[config.mk]
export PLATFORM = asap7
export DESIGN_NAME = shift8_byte_fifo_flat
export DESIGN_NICKNAME = d
export VERILOG_FILES = /design/src/rtl/shift8_byte_fifo_pkg.sv /design/src/rtl/shift8_byte_fifo_if.sv /design/src/rtl/shift8_byte_fifo_wrap_ptr.sv /design/src/rtl/shift8_byte_fifo.sv /design/src/flat_wrapper.sv
export SDC_FILE = /design/constraint.sdc
export NUM_CORES = 1
export LEC_CHECK = 0
export BUFFER_PORTS_ARGS = -buffer_cell BUFx4_ASAP7_75t_R
export CAP_MARGIN = 20
export CORE_ASPECT_RATIO = 0.6
export CORE_MARGIN = 1.2
export CORE_UTILIZATION = 53
export CORNER = WC
export CTS_CLUSTER_DIAMETER = 20
export DETAILED_ROUTE_END_ITERATION = 12
export PLACE_DENSITY = 0.78
export REMOVE_ABC_BUFFERS = 1
export SYNTH_ARGS = -nofsm -noshare
export SYNTH_HDL_FRONTEND = slang
export SYNTH_SLANG_ARGS = --single-unit
[constraint.sdc]
# times in ps, capacitances in fF
create_clock -name clk -period 401 [get_ports clk]
set_clock_uncertainty 20 [all_clocks]
set_input_delay 100.25 -clock clk [delete_from_list [all_inputs] [get_ports clk]]
set_output_delay 100.25 -clock clk [all_outputs]
set_load 3 [all_outputs]
[src/rtl/shift8_byte_fifo_pkg.sv]
// ============================================================================
// Module   : shift8_pkg
// Brief    : Shared constants and sizing helpers for the shift8 byte FIFO.
// Revision : 1.0 - initial release
// ============================================================================
`default_nettype none

package shift8_pkg;

  localparam int WIDTH_DEF = 8;
  localparam int DEPTH_DEF = 4;

  // Smallest r with 2**r >= value; used for pointer and occupancy widths.
  function automatic int clog2(input int value);
    int r;
    r = 0;
    for (int i = 0; i < 31; i++) begin
      if ((32'sd1 <<< i) < value) r = i + 1;
    end
    return r;
  endfunction

  // Occupancy must represent 0..depth inclusive.
  function automatic int cnt_width(input int depth);
    return clog2(depth + 1);
  endfunction

  localparam int CNT_W_DEF = cnt_width(DEPTH_DEF);

endpackage

`default_nettype wire

[src/rtl/shift8_byte_fifo_if.sv]
// ============================================================================
// Module   : shift8_byte_fifo_if
// Brief    : Upstream byte strobe and downstream valid/ready bundle.
// Revision : 1.0 - initial release
// ============================================================================
`default_nettype none

interface shift8_byte_fifo_if #(
  parameter int WIDTH = 8
);

  logic             in_valid;
  logic [WIDTH-1:0] in_data;
  logic             in_ready;
  logic             out_valid;
  logic [WIDTH-1:0] out_data;
  logic             out_ready;

  // FIFO side
  modport slave (
    input  in_valid,
    input  in_data,
    output in_ready,
    output out_valid,
    output out_data,
    input  out_ready
  );

  // Producer/consumer side
  modport master (
    output in_valid,
    output in_data,
    input  in_ready,
    input  out_valid,
    input  out_data,
    output out_ready
  );

endinterface

`default_nettype wire

[src/rtl/shift8_byte_fifo_wrap_ptr.sv]
// ============================================================================
// Module   : shift8_wrap_ptr
// Brief    : Mod-DEPTH pointer with enable; DEPTH is a power of two so the
//            pointer wraps by natural overflow.
// Revision : 1.0 - initial release
// ============================================================================
`default_nettype none

module shift8_wrap_ptr
  import shift8_pkg::*;
#(
  parameter  int DEPTH = DEPTH_DEF,
  localparam int PTR_W = clog2(DEPTH)
) (
  input  logic             clk,
  input  logic             resetn,
  input  logic             en,
  output logic [PTR_W-1:0] ptr
);

  logic [PTR_W-1:0] ptr_q;
  logic [PTR_W-1:0] ptr_d;

  always_comb begin
    ptr_d = ptr_q;
    if (en) ptr_d = ptr_q + PTR_W'(1);
  end

  always_ff @(posedge clk or negedge resetn) begin
    if (!resetn) ptr_q <= '0;
    else         ptr_q <= ptr_d;
  end

  assign ptr = ptr_q;

endmodule

`default_nettype wire

[src/rtl/shift8_byte_fifo.sv]
// ============================================================================
// Module   : shift8_byte_fifo
// Brief    : First-word-fall-through byte FIFO behind the shift stage; drops
//            and flags bytes offered while full.
//            Optional: SHIFT8_FIFO_DROPCNT_EN adds a saturating drop counter.
// Revision : 1.0 - initial release
// ============================================================================
`default_nettype none

module shift8_byte_fifo
  import shift8_pkg::*;
#(
  parameter  int WIDTH = WIDTH_DEF,
  parameter  int DEPTH = DEPTH_DEF,
  localparam int PTR_W = clog2(DEPTH),
  localparam int CNT_W = cnt_width(DEPTH)
) (
  input  logic                 clk,
  input  logic                 resetn,
  shift8_byte_fifo_if.slave    bus,
  output logic [CNT_W-1:0]     count,
`ifdef SHIFT8_FIFO_DROPCNT_EN
  output logic [7:0]           drop_cnt,
`endif
  output logic                 overflow
);

  logic [PTR_W-1:0] wr_ptr;
  logic [PTR_W-1:0] rd_ptr;
  logic [CNT_W-1:0] count_q;
  logic [CNT_W-1:0] count_d;
  logic [WIDTH-1:0] mem_q [DEPTH];
  logic [WIDTH-1:0] mem_d [DEPTH];
  logic             full;
  logic             empty;
  logic             push;
  logic             pop;
  logic             drop;

  // Full is taken from the pre-edge count, so a same-cycle pop never frees a slot.
  always_comb begin
    full  = (count_q == CNT_W'(DEPTH));
    empty = (count_q == '0);
    push  = bus.in_valid && !full;
    pop   = !empty && bus.out_ready;
    drop  = bus.in_valid && full;
  end

  always_comb begin
    count_d = count_q;
    case ({push, pop})
      2'b10:   count_d = count_q + CNT_W'(1);
      2'b01:   count_d = count_q - CNT_W'(1);
      default: count_d = count_q;
    endcase
  end

  always_comb begin
    mem_d = mem_q;
    if (push) mem_d[wr_ptr] = bus.in_data;
  end

  shift8_wrap_ptr #(.DEPTH(DEPTH)) u_wr_ptr (
    .clk    (clk),
    .resetn (resetn),
    .en     (push),
    .ptr    (wr_ptr)
  );

  shift8_wrap_ptr #(.DEPTH(DEPTH)) u_rd_ptr (
    .clk    (clk),
    .resetn (resetn),
    .en     (pop),
    .ptr    (rd_ptr)
  );

  always_ff @(posedge clk or negedge resetn) begin
    if (!resetn) count_q <= '0;
    else         count_q <= count_d;
  end

  // Storage contents are don't-care after reset; emptiness masks them.
  always_ff @(posedge clk) begin
    mem_q <= mem_d;
  end

`ifdef SHIFT8_FIFO_DROPCNT_EN
  logic [7:0] drop_cnt_q;
  logic [7:0] drop_cnt_d;

  always_comb begin
    drop_cnt_d = drop_cnt_q;
    if (drop && (drop_cnt_q != 8'hFF)) drop_cnt_d = drop_cnt_q + 8'd1;
  end

  always_ff @(posedge clk or negedge resetn) begin
    if (!resetn) drop_cnt_q <= '0;
    else         drop_cnt_q <= drop_cnt_d;
  end

  assign drop_cnt = drop_cnt_q;
  assign overflow = (drop_cnt_q != 8'h00);
`else
  logic overflow_q;
  logic overflow_d;

  always_comb begin
    overflow_d = overflow_q | drop;
  end

  always_ff @(posedge clk or negedge resetn) begin
    if (!resetn) overflow_q <= 1'b0;
    else         overflow_q <= overflow_d;
  end

  assign overflow = overflow_q;
`endif

  assign count         = count_q;
  assign bus.in_ready  = !full;
  assign bus.out_valid = !empty;
  assign bus.out_data  = empty ? '0 : mem_q[rd_ptr];

endmodule

`default_nettype wire

[src/flat_wrapper.sv]
// flat-port wrapper written by rule: the top's interface ports become plain ports
module shift8_byte_fifo_flat import shift8_pkg::*;
#(
  parameter  int WIDTH = WIDTH_DEF,
  parameter  int DEPTH = DEPTH_DEF,
  localparam int PTR_W = clog2(DEPTH),
  localparam int CNT_W = cnt_width(DEPTH)
)
  (clk, resetn, count, overflow, bus_in_valid, bus_in_data, bus_in_ready, bus_out_valid, bus_out_data, bus_out_ready);
  shift8_byte_fifo_if #(.WIDTH(WIDTH)) bus_i ();
  input  logic clk;
  input  logic resetn;
  output logic [CNT_W-1:0] count;
  output logic overflow;
  input wire logic [$bits(bus_i.in_valid)-1:0] bus_in_valid;
  input wire logic [$bits(bus_i.in_data)-1:0] bus_in_data;
  output wire logic [$bits(bus_i.in_ready)-1:0] bus_in_ready;
  output wire logic [$bits(bus_i.out_valid)-1:0] bus_out_valid;
  output wire logic [$bits(bus_i.out_data)-1:0] bus_out_data;
  input wire logic [$bits(bus_i.out_ready)-1:0] bus_out_ready;
  assign bus_i.in_valid = bus_in_valid;
  assign bus_i.in_data = bus_in_data;
  assign bus_in_ready = bus_i.in_ready;
  assign bus_out_valid = bus_i.out_valid;
  assign bus_out_data = bus_i.out_data;
  assign bus_i.out_ready = bus_out_ready;
  shift8_byte_fifo #(.WIDTH(WIDTH), .DEPTH(DEPTH)) u_core (.clk(clk), .resetn(resetn), .bus(bus_i), .count(count), .overflow(overflow));
endmodule
* Word level (Yosys, flattened, before mapping) *
Index checks and enable logic that the tools add are counted.

operators by class
  eq/ne operators = 3
  bitwise operators = 3
  add/subtract/negate cells = 4
  $lt $le $gt $ge = 3
  reduce and logical (&&, ||, !) cells = 8
  multiplexer cells = 8

operators with widths
  kind                                                         count
  bitwise mux 32 bit                                           1
  2-to-1 mux 8 bit                                             4
  binary-select mux 8 bit (select 2 bit)                       1
  demux 8 bit (select 2 bit)                                   1
  greater-or-equal comparator 3 bit (second input constant)    2
  NOT 2 -> 3 bit                                               2
  one-hot mux 3 bit (2 select lines)                           1
  adder 2 x 1 -> 2 bit (second input constant)                 2
  logical AND 1 bit                                            4
  adder 3 x 1 -> 3 bit (second input constant)                 1
  == test 3 bit (second input constant)                        1
  logical NOT 3 bit                                            1
  less-than comparator 3 x 1 -> 1 bit (second input constant)  1
  subtractor 3 x 1 -> 3 bit (second input constant)            1
  == test 2 x 1 -> 1 bit (second input constant)               1
  == test 2 bit (second input constant)                        1
  logical NOT 1 bit                                            2
  nonzero test 2 bit                                           1
  OR 1 bit                                                     1

word-level totals
  output and inout bits = 14
  bits of input ports = 12
  bits in registers = 40

* Depth between registers and ports, before layout *
  word-level depth = 6
  gate-level depth with buffers = 7
  depth with buffers taken out = 4

* Modules after synthesis *
A second synthesis with hierarchy kept.

unflattened totals
  cell total of the unflattened synthesis = 234
  area total of the unflattened synthesis = 30.749 um^2

modules (own cells, without submodules)
  module            cells each  area an instance (um^2)  times used
  shift8_byte_fifo  218         27.921                   1
  shift8_wrap_ptr   8           1.414                    2

* Worst setup path before layout *
Ideal clock, no wire load.

  path kind = reg2out
  from = register u_core.u_rd_ptr.ptr_q[0] (netlist: u_core.u_rd_ptr.ptr[0])
  to = output port bus_out_data[6]
  setup slack = -20.3 ps
  cell stages (with the launch flop) = 7
  arrival time = 301.1 ps
  data required time = 280.8 ps
  cell sequence = DFFASRHQNx1 > BUFx4f > INVx4 > BUFx4f > NAND2x1 > OA211x2 > OA21x2

between the ends
  cells in the longest elaborated chain, start to end = 5

RTL lines
  item                                                  RTL line                         text
  from (decl)                                           shift8_byte_fifo_wrap_ptr.sv:21  logic [PTR_W-1:0] ptr_q;
  from (signal assigned)                                shift8_byte_fifo_wrap_ptr.sv:31  else ptr_q <= ptr_d;
  NOT 2 -> 3 bit (implied by the code)                  shift8_byte_fifo.sv:122          assign bus.out_data = empty ? '0 : mem_q[rd_ptr];
  binary-select mux 8 bit (select 2 bit)                shift8_byte_fifo.sv:122
  2-to-1 mux 8 bit (implied by the code) (2 in series)  shift8_byte_fifo.sv:122
  2-to-1 mux 8 bit                                      shift8_byte_fifo.sv:122
  to (decl)                                             flat_wrapper.sv:19               output wire logic [$bits(bus_i.out_data)-1:0] bus_out_data;

No other way between the ends. The select of a mux whose other input is x is not followed.

* Worst setup path after layout *
  from = register u_core.u_rd_ptr.ptr_q[0] (netlist: u_core.u_rd_ptr.ptr[0])
  to = output port bus_out_data[7]

The elaborated chain is that of the path after synthesis.

==> metrics.md <==
| Metric | Value |
|---|---|
| Final min period | roughly 500 ps |
| Total GRT Usage | a little over 7% |
| Total gr overflow | 0 |
| Status | finished, violations left |
| Crit Path Max Fanout | 5 |
| # rows | 20 |
| CP Data Arrival Time | 384 ps |
| CTS Root Cell | BUFx2 |
| Slew margin rel. | a little under two thirds |
| Critical path buffer and inverter count | 3 |
| Count of final max-slew check failures | 0 |
| Placer Congestion | 0.576 |
| Cells after DPL | 290 |
| Crit path required time | 281 ps |
| RSZ-0062 raised after global routing | true |
| Number of max-cap violations | 0 |
| First-pass GRT wire length | around 900 um |
| Vias | 2149 |
| Setup_tns | -929 ps |
| Leading register cell type out of synthesis | DFFHQNx1 |
| Vias in the first global route | 1923 |
| Top cells by area, synth | DFFHQNx1 31%, DFFASRHQNx1 10%, NAND2x1 10%, OA21x2 9.2%, OA211x2 7.4% |
| Core ar. | 51.9 sq um |
| Drt pass-1 iters | 3 |
| Maximum vdd drop | 8070 uV |
| Yosys top cell by area | DFFHQNx1 |
| WS Path Type | reg -> out |
| Synthesized area per cell | 0.134 sq um |
| Clock sink total | 40 |
| Reg2Reg Depth | 7 |
| Die H | slightly above 8 um |
| Top cell by count, worst path | BUFx6f |
| Post-Syn Area | 29.8 sq um |
| Most common cell in the netlist | NAND2x1 |
| DR iter-0 viols | 46 |
| FF-to-FF End | u_core.mem_q[11] |
| H-tree levels | 2 |
| Unique masters post-synth | 28 |
| Yosys top cell area share | 31.3% |
| CP Cell Sequence | BUFx6f -> BUFx12f -> NAND2x1 -> OA211x2 -> OA21x2 -> BUFx6f |
| Clk slew on worst S/H paths | 59 ps |
| Max frequency | between 1500 and 2000 MHz |
| Fin. Hold Viols | 0 |
| Yosys warns | 1 |
| Number of port buffers | 25 |
| Share of cells above drive strength 1 | slightly below 50% |
| Final nets | 294 |
| Final setup fails | 15 |
| Die area | 99.2 sq um |
| I/O Pins | 26 |
| DP HPWL | 363 um |
| Hold slack | between 10 and 15 ps |
| Chip width | 12.1 um |
| Reg2Reg Setup Slack | -2 ps |
| Crit-path slowest cell | DFFASRHQNx1 |
| Failing checks | setup timing |
| Sequential share of the synthesized area | 41.5% |
| Area delta synth->final | 26.0% |
| Residual DRC | 0 |
| Largest net degree at the start of global routing | 17 |
| Yosys reg bits | 40 |
| CTS tree | built |
| Fin cells | ~320 |
| N_diodes | 0 |
| Cts bufs inserted | 5 |
| Mapped Cells | around 220 |
| Worst R2R Start | u_core.count[0] |
| Fin crit share | 126% |
| Routed Antenna Nets | 0 |
| Initial Util | a little under three fifths |
| CP endpoint kind | output pin |
| Largest buffer count on any clock path | 2 |
| Worst slew pin tran | 116 ps |
| Ys async rst share | roughly a fifth |
| Total design power | 0.661 mW |
| Critical Path Start Type | register |
| Mean routed wirelength per cell | 1.89 um |
| Hold Crit Class | in -> async |
| Critical path depth | 6 |
| Pwr dens | 17600 nW/um^2 |
| Leakage power | 461 nW |
| Pre-CTS setup slack | -28.5 ps |
| Most frequent cells after synthesis | 34 x NAND2x1, 32 x DFFHQNx1, 27 x OA21x2 |
| Latest clock arrival within the worst-skew pair | 81 ps |
| Delay-heaviest family, CP | buffers and inverters |
| Final worst slack | -103 ps |
| Vias per cell | roughly 6.7 |
| Worst path max stage delay | between 90 and 100 ps |
| Final Routed Wirelength | 611 um |
-- placed cells by master (no fill, tap or decap), drive strengths merged --
cell	netlist	final
AND3	11	11
INV	28	29
BUF	14	67
TIEHI	1	8
XNOR2	4	4
NOR2	9	9
DFFHQN	32	32
AND2	3	3
OR5	2	2
AOI21	1	1
XOR2	1	1
OA211	19	19
AO211	1	1
DFFASRHQN	8	8
OAI21	1	1
NAND2	38	38
OA21	27	27
OR3	3	3
AO21	19	19
-- per-stage QoR --
| stage | util, % | area, sq um |
|---|---|---|
| 6_report | 72.4 | 37.6 |
| 5_1_grt | 72.4 | 37.6 |
| 4_1_cts | 70.4 | 36.6 |
| 3_5_place_dp | 63.4 | 32.9 |
| 3_3_place_gp | 63.4 | 32.9 |
| 2_1_floorplan | - | 28.2 |
-- sequential cells by signal, summed over array words and instances, names as in the netlist --
name and count:
u_core.u_wr_ptr.ptr 2, u_core.count 3, u_core.mem_q 32, u_core.u_rd_ptr.ptr 2, u_core.overflow 1
-- how the worst max path moves through the flow --
stage | to | start
after detailed placement | bus_out_data[3] | u_core.u_rd_ptr.ptr[0]
after global placement | bus_out_data[3] | u_core.u_rd_ptr.ptr[0]
final | bus_out_data[7] | u_core.u_rd_ptr.ptr[0]
after floorplan | bus_out_data[7] | u_core.u_rd_ptr.ptr[0]
after CTS | bus_out_data[3] | u_core.u_rd_ptr.ptr[0]
after global routing | bus_out_data[3] | u_core.u_rd_ptr.ptr[0]
-- routing by layer --
metal | wire length (um) | vias up | global-route usage (%)
M4 | 81 | 24 | 2.88
M5 | 14 | 0 | 1.44
M1 | - | 842 | -
M2 | 232 | 1145 | 18.0
M3 | 281 | 138 | 13.2
M7 | 0 | - | 0
M6 | 0 | 0 | 0
-- power by group --
| group | switching (mW) | internal, mW |
|---|---|---|
| Clock | 0.0297 | 0.0188 |
| Sequential | 0.0345 | 0.174 |
| Combinational | 0.168 | 0.236 |
-- worst register-to-register path, delay by kind of cell, from the launching register on --
family	cells	stage delay, ps
AND/OR/NAND/NOR	2	57
flip-flops	1	113
AO/OA/AOI/OAI	2	85
buffers and inverters	3	108
-- kinds of logic (layout without fill, tap and decap cells) --
family / after synthesis / count (layout) / synth area share, %
AO/OA/AOI/OAI: 68 / 68 / 23.9
AND/OR/NAND/NOR: 66 / 66 / 20.9
buffers and inverters: 42 / 96 / 10.8
flip-flops: 40 / 40 / 41.5
XOR/XNOR: 5 / 5 / 2.69
other: 1 / 8 / 0.147
-- final cells by class --
class                      instances  area [sq um]
clock buffer                       8         0.656
fill                             245          14.3
inverter                          28          1.46
multi-input combinational        139          14.3
sequential                        40          12.4
tap                               40          1.17
tie                                8         0.350
timing repair buffer              59          7.20
timing repair inverter             1        0.0729
-- timing repair --
item,CTS,global route
setup buffers,12,11
gates resized for setup,62,12
endpoints found under the setup margin,13,37
hold buffers,1,0
pin swaps,7,7
hold endpoints to repair,8,0
gates cloned,4,0
(Power assumes the default switching activity.)
